<file path="config.mk">
export PLATFORM = ihp-sg13g2
export DESIGN_NAME = mapa_write_arbiter_flat
export DESIGN_NICKNAME = d
export VERILOG_FILES = /design/src/rtl/mapa_write_arbiter_if.sv /design/src/rtl/mapa_write_arbiter.sv /design/src/flat_wrapper.sv
export SDC_FILE = /design/constraint.sdc
export NUM_CORES = 1
export LEC_CHECK = 0
export CAP_MARGIN = 10
export CORE_AREA = 20 20 83 86
export DETAILED_ROUTE_END_ITERATION = 16
export DIE_AREA = 0 0 103 106
export DONT_BUFFER_PORTS = 1
export PLACE_DENSITY_LB_ADDON = 0.15
export SYNTH_ARGS = -nofsm -noshare
export SYNTH_HDL_FRONTEND = slang
export SYNTH_SLANG_ARGS = --single-unit
</file>
<file path="constraint.sdc">
create_clock -name clk_i -period 0.9 [get_ports clk_i]
set_input_delay 0.135 -clock clk_i [delete_from_list [all_inputs] [get_ports clk_i]]
set_output_delay 0.135 -clock clk_i [all_outputs]
set_load 0.03 [all_outputs]
</file>
<file path="src/rtl/mapa_write_arbiter_if.sv">
// Purpose: groups the map-RAM write port, CPU/detector request channels and clear control.
// Latency: none (wiring only).
// Backpressure: requesters hold *_req until the matching one-cycle *_ack pulse.
//
// Ports (master = requester/testbench side, slave = arbiter side):
//   write_window  high = map RAM writes permitted (VGA blanking)
//   clear_req     one-cycle pulse starting a full-map clear
//   cpu_req/addr/dat, cpu_ack           CPU cell-write channel
//   det_req/addr/color/forma, det_ack   detector auto-mark channel
//   mapa_addr/mapa_dat/mapa_wr          map RAM write port
//   busy                                clear sweep in progress
interface mapa_write_arbiter_if #(
  parameter int ADDR_W = 6,
  parameter int DATA_W = 4
);
  logic              write_window;
  logic              clear_req;
  logic              cpu_req;
  logic [ADDR_W-1:0] cpu_addr;
  logic [DATA_W-1:0] cpu_dat;
  logic              cpu_ack;
  logic              det_req;
  logic [ADDR_W-1:0] det_addr;
  logic [1:0]        det_color;
  logic [1:0]        det_forma;
  logic              det_ack;
  logic [ADDR_W-1:0] mapa_addr;
  logic [DATA_W-1:0] mapa_dat;
  logic              mapa_wr;
  logic              busy;

  modport master (
    output write_window, clear_req,
    output cpu_req, cpu_addr, cpu_dat,
    output det_req, det_addr, det_color, det_forma,
    input  cpu_ack, det_ack, mapa_addr, mapa_dat, mapa_wr, busy
  );

  modport slave (
    input  write_window, clear_req,
    input  cpu_req, cpu_addr, cpu_dat,
    input  det_req, det_addr, det_color, det_forma,
    output cpu_ack, det_ack, mapa_addr, mapa_dat, mapa_wr, busy
  );
endinterface

</file>
<file path="src/rtl/mapa_write_arbiter.sv">
// Purpose: single writer for the 8x8 maze-map RAM, sharing it between CPU, detector and a clear sweep.
// Latency: write + ack appear one cycle after the grant decision; a clear takes MAP_CELLS window-high cycles.
// Backpressure: writes only while write_window is high; losers and requests during a clear stay pending.
//
// Ports:
//   clk_i   system clock, rising edge
//   rst_ni  asynchronous active-low reset
//   bus     mapa_write_arbiter_if.slave (request channels in, map write port/acks/busy out)
module mapa_write_arbiter #(
  parameter int ADDR_W     = 6,
  parameter int DATA_W     = 4,
  parameter int MAP_CELLS  = 64,
  parameter int CLEAR_CODE = 0
) (
  input logic                  clk_i,
  input logic                  rst_ni,
  mapa_write_arbiter_if.slave  bus
);

  typedef enum logic {ST_IDLE, ST_CLEAR} state_e;

  state_e            state_q, state_d;
  logic              ptr_q, ptr_d;          // 0: CPU wins next contest, 1: detector wins
  logic [ADDR_W-1:0] cnt_q, cnt_d;
  logic              wr_q, wr_d;
  logic [ADDR_W-1:0] addr_q, addr_d;
  logic [DATA_W-1:0] dat_q, dat_d;
  logic              cpu_ack_q, cpu_ack_d;
  logic              det_ack_q, det_ack_d;
  logic              busy_q, busy_d;

  logic              cpu_ok, det_ok, pick_det;
  logic [DATA_W-1:0] det_code;

  // A source whose ack is high this cycle is still holding its old request;
  // masking it here is what makes one held request produce exactly one write.
  assign cpu_ok = bus.cpu_req & ~cpu_ack_q;
  assign det_ok = bus.det_req & ~det_ack_q;

  // Detector classification -> cell code: 1 empty, 3 unknown object, 4..6 by colour.
  always_comb begin
    det_code = DATA_W'(1);
    if (bus.det_color != 2'b00) begin
      if (bus.det_forma == 2'b00) det_code = DATA_W'(3);
      else                        det_code = DATA_W'(3 + int'(bus.det_color));
    end
  end

  always_comb begin
    state_d   = state_q;
    ptr_d     = ptr_q;
    cnt_d     = cnt_q;
    wr_d      = 1'b0;
    addr_d    = addr_q;
    dat_d     = dat_q;
    cpu_ack_d = 1'b0;
    det_ack_d = 1'b0;
    busy_d    = 1'b0;
    pick_det  = 1'b0;

    case (state_q)
      ST_IDLE: begin
        if (bus.clear_req) begin
          state_d = ST_CLEAR;
          cnt_d   = '0;
          busy_d  = 1'b1;
        end else if (bus.write_window && (cpu_ok || det_ok)) begin
          if (cpu_ok && det_ok) begin
            pick_det = ptr_q;
            ptr_d    = ~ptr_q;
          end else begin
            pick_det = det_ok;
          end
          wr_d = 1'b1;
          if (pick_det) begin
            addr_d    = bus.det_addr;
            dat_d     = det_code;
            det_ack_d = 1'b1;
          end else begin
            addr_d    = bus.cpu_addr;
            dat_d     = bus.cpu_dat;
            cpu_ack_d = 1'b1;
          end
        end
      end

      ST_CLEAR: begin
        // Busy follows the state of the decision cycle, so it stays high
        // through the last sweep write and falls together with it.
        busy_d = 1'b1;
        if (bus.write_window) begin
          wr_d   = 1'b1;
          addr_d = cnt_q;
          dat_d  = DATA_W'(CLEAR_CODE);
          cnt_d  = cnt_q + ADDR_W'(1);
          if (cnt_q == ADDR_W'(MAP_CELLS - 1)) state_d = ST_IDLE;
        end
      end

      default: state_d = ST_IDLE;
    endcase
  end

  always_ff @(posedge clk_i or negedge rst_ni) begin
    if (!rst_ni) begin
      state_q   <= ST_IDLE;
      ptr_q     <= 1'b0;
      cnt_q     <= '0;
      wr_q      <= 1'b0;
      addr_q    <= '0;
      dat_q     <= '0;
      cpu_ack_q <= 1'b0;
      det_ack_q <= 1'b0;
      busy_q    <= 1'b0;
    end else begin
      state_q   <= state_d;
      ptr_q     <= ptr_d;
      cnt_q     <= cnt_d;
      wr_q      <= wr_d;
      addr_q    <= addr_d;
      dat_q     <= dat_d;
      cpu_ack_q <= cpu_ack_d;
      det_ack_q <= det_ack_d;
      busy_q    <= busy_d;
    end
  end

  assign bus.mapa_wr   = wr_q;
  assign bus.mapa_addr = addr_q;
  assign bus.mapa_dat  = dat_q;
  assign bus.cpu_ack   = cpu_ack_q;
  assign bus.det_ack   = det_ack_q;
  assign bus.busy      = busy_q;

endmodule

</file>
<file path="src/flat_wrapper.sv">
// flat-port wrapper written by rule: the top's interface ports become plain ports
module mapa_write_arbiter_flat 
#(
  parameter int ADDR_W     = 6,
  parameter int DATA_W     = 4,
  parameter int MAP_CELLS  = 64,
  parameter int CLEAR_CODE = 0
)
  (clk_i, rst_ni, bus_write_window, bus_clear_req, bus_cpu_req, bus_cpu_addr, bus_cpu_dat, bus_det_req, bus_det_addr, bus_det_color, bus_det_forma, bus_cpu_ack, bus_det_ack, bus_mapa_addr, bus_mapa_dat, bus_mapa_wr, bus_busy);
  mapa_write_arbiter_if #(.ADDR_W(ADDR_W), .DATA_W(DATA_W)) bus_i ();
  input logic clk_i;
  input logic rst_ni;
  input wire logic [$bits(bus_i.write_window)-1:0] bus_write_window;
  input wire logic [$bits(bus_i.clear_req)-1:0] bus_clear_req;
  input wire logic [$bits(bus_i.cpu_req)-1:0] bus_cpu_req;
  input wire logic [$bits(bus_i.cpu_addr)-1:0] bus_cpu_addr;
  input wire logic [$bits(bus_i.cpu_dat)-1:0] bus_cpu_dat;
  input wire logic [$bits(bus_i.det_req)-1:0] bus_det_req;
  input wire logic [$bits(bus_i.det_addr)-1:0] bus_det_addr;
  input wire logic [$bits(bus_i.det_color)-1:0] bus_det_color;
  input wire logic [$bits(bus_i.det_forma)-1:0] bus_det_forma;
  output wire logic [$bits(bus_i.cpu_ack)-1:0] bus_cpu_ack;
  output wire logic [$bits(bus_i.det_ack)-1:0] bus_det_ack;
  output wire logic [$bits(bus_i.mapa_addr)-1:0] bus_mapa_addr;
  output wire logic [$bits(bus_i.mapa_dat)-1:0] bus_mapa_dat;
  output wire logic [$bits(bus_i.mapa_wr)-1:0] bus_mapa_wr;
  output wire logic [$bits(bus_i.busy)-1:0] bus_busy;
  assign bus_i.write_window = bus_write_window;
  assign bus_i.clear_req = bus_clear_req;
  assign bus_i.cpu_req = bus_cpu_req;
  assign bus_i.cpu_addr = bus_cpu_addr;
  assign bus_i.cpu_dat = bus_cpu_dat;
  assign bus_i.det_req = bus_det_req;
  assign bus_i.det_addr = bus_det_addr;
  assign bus_i.det_color = bus_det_color;
  assign bus_i.det_forma = bus_det_forma;
  assign bus_cpu_ack = bus_i.cpu_ack;
  assign bus_det_ack = bus_i.det_ack;
  assign bus_mapa_addr = bus_i.mapa_addr;
  assign bus_mapa_dat = bus_i.mapa_dat;
  assign bus_mapa_wr = bus_i.mapa_wr;
  assign bus_busy = bus_i.busy;
  mapa_write_arbiter #(.ADDR_W(ADDR_W), .DATA_W(DATA_W), .MAP_CELLS(MAP_CELLS), .CLEAR_CODE(CLEAR_CODE)) u_core (.clk_i(clk_i), .rst_ni(rst_ni), .bus(bus_i));
endmodule
</file>
==> results of run 1 <==
[metal layers]
| metal | GRT usage [%] | part of all wire (%) | wire [um] | vias to the layer above |
|---|---|---|---|---|
| Metal1 | - | - | - | 505 |
| Metal2 | 14.53 | 51 | 2133 | 440 |
| Metal3 | 9.052 | 48 | 2003 | 18 |
| Metal4 | 0 | 1.4 | 60 | 0 |
| Metal5 | 0 | 0 | 0 | - |
[worst reg2reg max path: stages (launching register included)]
cell and delay [ps]:
dfrbpq_2 190, nand2b_2 100, o21ai_1 110, buf_2 130, a22oi_1 90, a221oi_1 150
[state kept, by name, summed over array words and instances (netlist names)]
signal                cells
u_core.bus.det_ack        1
u_core.bus.mapa_dat       4
u_core.cnt_q              6
u_core.bus.mapa_wr        1
u_core.ptr_q              1
u_core.bus.busy           1
u_core.state_q            1
u_core.bus.cpu_ack        1
u_core.bus.mapa_addr      6
[metrics by stage]
step,instances,power [mW],setup slack [ps]
6_report,152,2.615,-6.084
4_1_cts,150,2.619,-23.40
5_1_grt,152,2.742,-73.43
3_3_place_gp,142,2.275,-0.1319
2_1_floorplan,126,2.135,-5.473
3_5_place_dp,142,2.304,-22.15
[cells by family after synthesis]
logic type             after synthesis
AO/OA/AOI/OAI                       31
buffers and inverters                8
XOR/XNOR                             6
AND/OR/NAND/NOR                     59
flip-flops                          22
[cell type report]
class / count / area (um2) / share of cell area [%]
flip-flops and latches: 22 / 1080 / 45.84
clock inverters: 2 / 10.89 / 0.4622
repair buffers: 24 / 230.4 / 9.784
inverters: 3 / 16.33 / 0.6934
clock buffers: 5 / 45.36 / 1.926
multi-input cells: 96 / 972.5 / 41.29
[path summary, 6_finish.rpt]
| check | start | to | depth (start not counted) |
|---|---|---|---|
| max | u_core.bus.cpu_ack | u_core.bus.mapa_addr[2] | 5 |
| min | bus_clear_req | u_core.cnt_q[0] | 1 |
| max reg2reg | u_core.bus.cpu_ack | u_core.bus.mapa_addr[2] | 5 |
| min reg2reg | u_core.ptr_q | u_core.ptr_q | 1 |
| max in group asynchronous | rst_ni | u_core.bus.mapa_wr | 0 |
| min in group asynchronous | rst_ni | u_core.cnt_q[4] | 0 |
[cells in the final DEF, fill, tap and decap left out, drive strengths merged, types with 2 or more instances in the layout]
cell type    Yosys  layout
a221oi           6       6
nor3             2       2
nor2            17      17
nand3            2       2
nor2b            3       3
inv              3       5
and4             2       2
dlygate4sd3      0       2
nand2b           9       9
xor2             4       4
and2            10      10
xnor2            2       2
a21oi            6       6
a22oi            9       9
dfrbpq          22      22
nand2           11      11
o21ai            9       9
buf              5      27
[timing repair]
item	in CTS	in global routing
hold endpoints to repair	0	2
setup buffers	2	1
gates resized for setup	2	7
pin swaps	7	6
endpoints found under the setup margin	7	12
hold buffers	0	2
[power breakdown]
group	switching, mW	internal (mW)	total [mW]
Combinational	0.277	0.234	0.511
Sequential	0.159	1.62	1.78
Clock	0.210	0.118	0.328
==> summary.md, run 1 <==
| Metric | Value |
|---|---|
| Run status | `complete, but fails checks` |
| Failing checks | `setup timing` |
| Total number of vias | `around 960` |
| Compound-Gate Fraction of Synth Area | `between 10% and 20%` |
| Share of the synthesized area in the top cell type | `between 50% and 60%` |
| Largest net degree at the start of global routing | `23` |
| XOR/XNOR Fraction of Synth Area | `around 4.1%` |
| Starting Density | `about 56%` |
| Syn. warnings | `1` |
| Critical-path top delay cell | `dfrbpq_2` |
| Mapped cell area | `about 0.0021 mm2` |
| Clock sinks | `22` |
| Peak supply drop | `6693 uV` |
| Setup CP Type | `reg2reg` |
| Final hold violations | `0` |
| Die width | `slightly above 100 um` |
| Wire per inst | `27.62 um` |
| Inserted Clock Buffers | `5` |
| Seq/Total Area, Yosys | `between 50% and 60%` |
| Die H | `106 um` |
| Synth Net Count | `between 150 and 200` |
| Post-synthesis mux area share | `0%` |
| Starting DRT DRC Count | `38` |
| CP required | `approximately 960 ps` |
| Minimum clock period | `around 900 ps` |
| Site Rows | `16` |
| Max-fanout violation count | `0` |
| Pleak | `roughly 100 nW` |
| Overall Global Routing Usage | `around 5.7%` |
| DP HPWL | `~3.3 mm` |
| Most common cell in the netlist | `dfrbpq_1` |
| Tap cells | `0` |
| Skew final | `a little over 8 ps` |
| Finished Cell Area | `0.002355 mm2` |
| Syn-to-layout area delta | `11.90%` |
| Primary flip-flop cell chosen by synthesis mapping | `dfrbpq_1` |
| DP Area | `approximately 0.0022 mm2` |
| Mean post-synth cell area | `~17 um2` |
| Synth top cells by count | `dfrbpq_1, nor2_1, nand2_1` |
| Setup TNS | `-7.458 ps` |
| Routability cong. | `roughly 0.54` |
| Largest cells by area after synthesis | `dfrbpq_1, nor2_1, a22oi_1` |
| Antenna violations before repair | `0` |
| Core area | `0.003774 mm2` |
| Crit share post-route | `100.7%` |
| Layout Utilization | `approximately 62%` |
| Synth Register Bits | `22` |
| CTS root buffer | `buf_2` |
| Main combinational cell family by area after synthesis | `simple AND/OR/NAND/NOR gates` |
| Slew Limit Fails | `0` |
| Full die area | `about 0.011 mm2` |
| ANT nets after route | `0` |
| First-pass GRT wire length | `about 6.6 mm` |
| Ant diodes | `0` |
| Pwr dens | `1110 mW/mm2` |
| Max Freq | `roughly 1100 MHz` |
| Critical path cell sequence | `nand2b_2, o21ai_1, buf_2, a22oi_1, a221oi_1` |
| Syn Inst Count | `126` |
| Clk slew on worst S/H paths | `around 70 ps` |
| Synth area leader | `dfrbpq_1` |
| Worst skew pair latency | `about 200 ps` |
| Overflow after GRT | `0` |
| Crit path DAT | `just under 1000 ps` |
| RSZ-0062 raised after global routing | `true` |
| Share of cells above drive strength 1 | `16.45%` |
| Vias in the first global route | `slightly above 1000` |
| Hold crit path type | `in2reg` |
| CTS tree | `done` |
| Simple-gate share of the synthesized area | `between 20% and 30%` |
| Cell family with most CP delay | `compound AO/OA/AOI/OAI gates` |
| Vias per std cell | `6.336` |
| Drt pass-1 iters | `4` |
| CP endpoint kind | `register` |
| Rel. slew slack | `between 90 and 100%` |
| Least-Margin Pin Slew | `166.6 ps` |
| R2R Setup Slk | `-6 ps` |
| # IOs | `40` |
| Post-route setup slack | `-6.084 ps` |
| CP startpoint kind | `register` |
| IO Port Bufs | `0` |
| Post-synthesis cell type count | `27` |
| Routed wire length | `between 4 and 5 mm` |
| Crit-path max FO | `6` |
| Max-cap violations | `0` |
| Buf+Inv Stages, Crit Path | `1` |
| H-tree depth | `2` |
| Fill cells | `around 210` |
| Clock buffer depth | `2` |
| CP max stage delay | `190 ps` |
| Fin nets | `~180` |
| Fin Hold WS | `20.69 ps` |
| Final Setup Violations | `2` |
| DRC | `0` |
(Power assumes the default switching activity.)
==> run 2, diff against run 1 <==
- ABC_AREA: not set -> 1
- CORE_AREA: 20 20 83 86 -> not set
- CORE_MARGIN: not set -> 20
- CORE_UTILIZATION: not set -> 55
- DIE_AREA: 0 0 103 106 -> not set
- PLACE_DENSITY: not set -> 0.88
- PLACE_DENSITY_LB_ADDON: 0.15 -> not set
==> run 2 against run 1 <==
Compared with the run above:
- the flow still finishes with violations (setup timing)
- sequential power increased by 8%
- routed wire length increased by 8.3%
- count of clock-buffer cells in the layout increased by 1
- maximum frequency decreased by 1.1%
- final area increased by 5.8%
- worst setup slack got worse by 10 ps
- clock power increased by 3%
- critical path type unchanged
==> summary.md, run 2 <==
| Metric | Value |
|---|---|
| Run status | `complete, but fails checks` |
| Failing checks | `setup timing` |
| Site Rows | `15` |
| Ant diodes | `0` |
| Commonest cells after routing, fill and taps aside | `nand2_2, nand3_1, dfrbpq_1` |
| Most common cell after layout, fill and taps aside | `nand2_2` |
| CTS tree | `done` |
| Max-cap violations | `0` |
| Mapped cell area | `~0.0022 mm2` |
| Post-route setup slack | `-16.20 ps` |
| Most common cell in the netlist | `dfrbpq_1` |
| Crit-path max FO | `3` |
| Tap cells | `0` |
| Total power | `about 2.8 mW` |
| RSZ-0062 raised after global routing | `true` |
| Starting Density | `roughly three fifths` |
| Total number of vias | `approximately 1100` |
| CP required | `around 1000 ps` |
| Share of cells above drive strength 1 | `between 30% and 40%` |
| # IOs | `40` |
| Post-synthesis cell type count | `22` |
| Max-fanout violation count | `0` |
| Overall Global Routing Usage | `between 5 and 6%` |
| Skew final | `~16 ps` |
| Peak supply drop | `approximately 8300 uV` |
| Starting DRT DRC Count | `90` |
| Final Setup Violations | `3` |
| Vias in the first global route | `960` |
| Slew Limit Fails | `0` |
| Share of the synthesized area in the top cell type | `between 40% and 50%` |
| Crit share post-route | `101.8%` |
| CP startpoint kind | `register` |
| Synth top cells by count | `dfrbpq_1, nand2_1, nand3_1` |
| First-pass GRT wire length | `roughly 6.3 mm` |
| Least-Margin Pin Slew | `around 190 ps` |
| Pleak | `about 84 nW` |
| Synth Register Bits | `22` |
| Core area | `roughly 0.0036 mm2` |
| Final hold violations | `0` |
| H-tree depth | `2` |
| Antenna violations before repair | `0` |
| Compound-Gate Fraction of Synth Area | `6.712%` |
| Finished Cell Area | `0.002491 mm2` |
| Syn. warnings | `1` |
| Vias per std cell | `slightly above 6` |
| Main combinational cell family by area after synthesis | `simple AND/OR/NAND/NOR gates` |
| CP endpoint kind | `register` |
| R2R cell count | `6` |
| Overflow after GRT | `0` |
| Clk slew on worst S/H paths | `about 70 ps` |
| IO Port Bufs | `0` |
| Pwr dens | `approximately 1100 mW/mm2` |
| Largest cells by area after synthesis | `dfrbpq_1, nand2_2, nand3_1` |
| Inserted Clock Buffers | `5` |
| Full die area | `approximately 0.011 mm2` |
| Routed wire length | `around 4.5 mm` |
| Setup CP Type | `reg2reg` |
| ANT nets after route | `0` |
| Clock sinks | `22` |
| CTS root buffer | `buf_2` |
| Minimum clock period | `between 900 and 1000 ps` |
| Max Freq | `1091 MHz` |
| Seq/Total Area, Yosys | `a little under 50%` |
| Worst skew pair latency | `roughly 210 ps` |
| Syn Inst Count | `147` |
| Rel. slew slack | `between 90% and 100%` |
| Setup TNS | `-25.38 ps` |
| DP HPWL | `approximately 3.4 mm` |
| Crit path DAT | `roughly 990 ps` |
| Fin nets | `200` |
| Clock buffer depth | `2` |
| Wire per inst | `approximately 26 um` |
| Synth Net Count | `173` |
| Routability cong. | `approximately 0.53` |
| Fill cells | `around 160` |
| Die width | `between 100 and 150 um` |
| Hold crit path type | `in2async` |
| Simple-gate share of the synthesized area | `about 36%` |
| DP Area | `0.002257 mm2` |
| XOR/XNOR Fraction of Synth Area | `less than 1%` |
| Mean post-synth cell area | `14.89 um2` |
| Synth area leader | `dfrbpq_1` |
| Largest net degree at the start of global routing | `23` |
| DRC | `0` |
| Syn-to-layout area delta | `13.85%` |
| Layout Utilization | `69.87%` |
| Post-synthesis mux area share | `0%` |
| Drt pass-1 iters | `4` |
| Primary flip-flop cell chosen by synthesis mapping | `dfrbpq_1` |
| Die H | `between 100 and 150 um` |
## run 2: cell types whose count changed after synthesis, sizes merged, moves of 4 or more
cell	previous run	this run
and2	10	1
nand2b	9	1
a22oi	9	3
o21ai	9	3
a221oi	6	0
inv	3	17
xor2	4	0
nand2	11	39
nand3	2	20
## run 2: stage by stage
stage	setup WS, ps	instances	hold slack (ps)
final	-16.20	175	31.60
after global routing	-110.7	175	13.88
after CTS	11.00	166	19.98
after detailed placement	-2.428	158	243.5
after floorplan	10.75	147	232.0
after global placement	32.86	158	245.0
## run 2: logic make-up (layout without fill, tap and decap cells)
family,Yosys count,after routing
buffers and inverters,20,48
flip-flops,22,22
AND/OR/NAND/NOR,89,89
XOR/XNOR,1,1
AO/OA/AOI/OAI,15,15
## run 2: what timing repair did
item | CTS | global route
setup endpoints to repair | 8 | 12
setup buffers | 0 | 7
endpoints found under the hold margin | 0 | 4
gates resized for setup | 2 | 21
pin swaps | 0 | 12
hold buffers | 0 | 2
## run 2: report_power, final
group | internal, mW | switching (mW)
combinational | 0.259 | 0.313
clock | 0.130 | 0.207
sequential | 1.66 | 0.261
total | 2.05 | 0.781
## run 2: cell type report
| type | count | area (um2) | area share (%) |
|---|---|---|---|
| clock buffer | 6 | 52.62 | 2.112 |
| multi-input combinational | 105 | 997.9 | 40.06 |
| timing repair buffer | 23 | 234.1 | 9.396 |
| sequential | 22 | 1085 | 43.55 |
| clock inverter | 2 | 10.89 | 0.4370 |
| inverter | 17 | 110.7 | 4.443 |
## run 2: layer usage
layer	vias to the layer above	share of wire [%]	wire length, um	global-route usage [%]
Metal2	483	57	2585	14.86
Metal1	543	-	-	-
Metal5	-	0	0	0
Metal3	34	40	1828	8.237
Metal4	0	2.9	133	0
## run 2: path summary, 6_finish.rpt
check,startpoint,end,slack (ps)
max reg2reg,u_core.state_q,u_core.bus.mapa_dat[0],-20
max,u_core.state_q,u_core.bus.mapa_dat[0],-20
min reg2reg,u_core.ptr_q,u_core.ptr_q,310
min in group clk_i,bus_clear_req,u_core.bus.busy,50
max in group asynchronous,rst_ni,u_core.bus.mapa_addr[4],410
min,rst_ni,u_core.bus.mapa_dat[1],30
## run 2: critical path, cell delays in order (launching register included)
cell	delay [ps]
dfrbpq_2	230
inv_8	30
nand3b_1	180
a21oi_2	120
buf_2	110
nand3_1	80
nand3_1	50
==> run 3, diff against run 2 <==
- ABC_AREA: 1 -> not set
- CORE_AREA: not set -> 20 20 83 86
- CORE_MARGIN: 20 -> not set
- CORE_UTILIZATION: 55 -> not set
- DIE_AREA: not set -> 0 0 103 106
- PLACE_DENSITY: 0.88 -> 0.87
==> run 3 against run 2 <==
Compared with the run above:
- the flow still finishes with violations (setup timing)
- utilization decreased by 9.3 points
- sequential share of layout area increased by 3.7 points
- register-to-register slack about the same
- clock skew decreased by 11 ps
- critical path type unchanged
- highest routed layer unchanged
==> summary.md, run 3 (synthesized netlist as in run 1, its figures left out) <==
| Metric | Value |
|---|---|
| DR WL Metal4 | `around 200 um` |
| Share of cells above drive strength 1 | `between 10% and 20%` |
| Least-Margin Pin Slew | `167.3 ps` |
| Vias per std cell | `~6.7` |
| Clock buffer depth | `2` |
| Run status | `complete, but fails checks` |
| H-tree depth | `2` |
| Routability cong. | `0.4932` |
| Failing checks | `setup timing` |
| Crit path DAT | `roughly 950 ps` |
| Minimum clock period | `between 900 and 1000 ps` |
| Wl on Metal2 | `around 2.4 mm` |
| DRC | `0` |
| Fin Hold WS | `roughly 13 ps` |
| Ant diodes | `0` |
| Overflow after GRT | `0` |
| Pleak | `approximately 100 nW` |
| Tap cells | `0` |
| CTS tree | `done` |
| Post-route setup slack | `-4.317 ps` |
| IO Port Bufs | `0` |
| Metal3 wire length | `about 1.6 mm` |
| Full die area | `between 0.01 and 0.015 mm2` |
| DP HPWL | `approximately 3.4 mm` |
| Die H | `106 um` |
| Worst skew pair latency | `190 ps` |
| Routed wire length | `roughly 4.2 mm` |
| Max-cap violations | `0` |
| Peak supply drop | `5999 uV` |
| Core area | `around 0.0038 mm2` |
| Largest net degree at the start of global routing | `23` |
| Slew Limit Fails | `0` |
| Inserted Clock Buffers | `5` |
| Total power | `~2.6 mW` |
| Drt pass-1 iters | `4` |
| CTS root buffer | `buf_2` |
| Hold_buf cts | `0` |
| Clk slew on worst S/H paths | `about 60 ps` |
| RSZ-0062 raised after global routing | `true` |
| Crit-path max FO | `6` |
| CP endpoint kind | `register` |
| Finished Cell Area | `around 0.0023 mm2` |
| Fin nets | `between 150 and 200` |
| Clock sinks | `22` |
| CP startpoint kind | `register` |
| Skew final | `between 4 and 5 ps` |
| DP Area | `roughly 0.0022 mm2` |
| Pwr dens | `1135 mW/mm2` |
| Max-fanout violation count | `0` |
| Final hold violations | `0` |
| Pre-CTS WS | `-23.96 ps` |
| Starting DRT DRC Count | `53` |
| Final Setup Violations | `1` |
| Max Freq | `around 1100 MHz` |
| ANT nets after route | `0` |
| Hold crit path type | `in2reg` |
| Die width | `103 um` |
| Site Rows | `16` |
| Crit share post-route | `100.5%` |
| Vias in the first global route | `around 1000` |
| Starting Density | `a little under three fifths` |
| # IOs | `40` |
| Syn-to-layout area delta | `8.535%` |
| Antenna violations before repair | `0` |
| Commonest cells after routing, fill and taps aside | `dfrbpq_1, buf_1, nor2_1` |
| Overall Global Routing Usage | `under 10%` |
| Most common cell after layout, fill and taps aside | `dfrbpq_1` |
| CP required | `950 ps` |
| Wire per inst | `about 28 um` |
| Total number of vias | `slightly below 1000` |
| First-pass GRT wire length | `~6.5 mm` |
| Setup CP Type | `reg2reg` |
| Rel. slew slack | `slightly above 90%` |
| Setup TNS | `-4.317 ps` |
[run 3: per-stage QoR]
stage	instances	utilization (%)
floorplan	126	-
global placement	139	57.79
detailed placement	139	57.79
CTS	147	59.57
global route	149	60.53
finish	149	60.53
[run 3: repair_timing]
action,in CTS,in global routing
setup buffers,2,2
resized for setup,1,7
endpoints found under the setup margin,8,11
pin swaps,4,4
[run 3: cell type report]
| class | count | area [um2] |
|---|---|---|
| fillers | 200 | 1490 |
| flip-flops and latches | 22 | 1080 |
| multi-input cells | 96 | 972.5 |
| repair buffers | 21 | 159.7 |
| clock buffers | 5 | 45.36 |
| inverters | 3 | 16.33 |
| clock inverters | 2 | 10.89 |
[run 3: where the power goes]
group	internal [mW]	switching [mW]	total, mW
Combinational	0.220	0.265	0.484
Sequential	1.62	0.179	1.80
Clock	0.118	0.194	0.311
[run 3: worst max-delay path: stages, from the launching register on]
cell and delay (ps):
dfrbpq_2 190, nand2b_2 100, o21ai_1 100, buf_2 140, a22oi_1 80, a221oi_1 150
[run 3: routing by layer]
metal   global-route usage (%)  vias up  part of all wire [%]
Metal4                       0        0                   4.9
Metal3                   7.242       39                    38
Metal1                       -      500                     -
Metal5                       0        -                     0
Metal2                   16.09      454                    57
[run 3: path summary, 6_finish.rpt]
| kind | to | from | depth (start not counted) | slack, ps |
|---|---|---|---|---|
| setup / recovery | u_core.bus.mapa_addr[3] | u_core.bus.cpu_ack | 5 | -4 |
| hold / removal | u_core.cnt_q[2] | bus_clear_req | 1 | 10 |
| setup reg to reg | u_core.bus.mapa_addr[3] | u_core.bus.cpu_ack | 5 | -4 |
| hold reg to reg | u_core.ptr_q | u_core.ptr_q | 1 | 310 |
| max in group asynchronous | u_core.bus.mapa_dat[3] | rst_ni | 0 | 840 |
| min in group asynchronous | u_core.bus.busy | rst_ni | 0 | 30 |
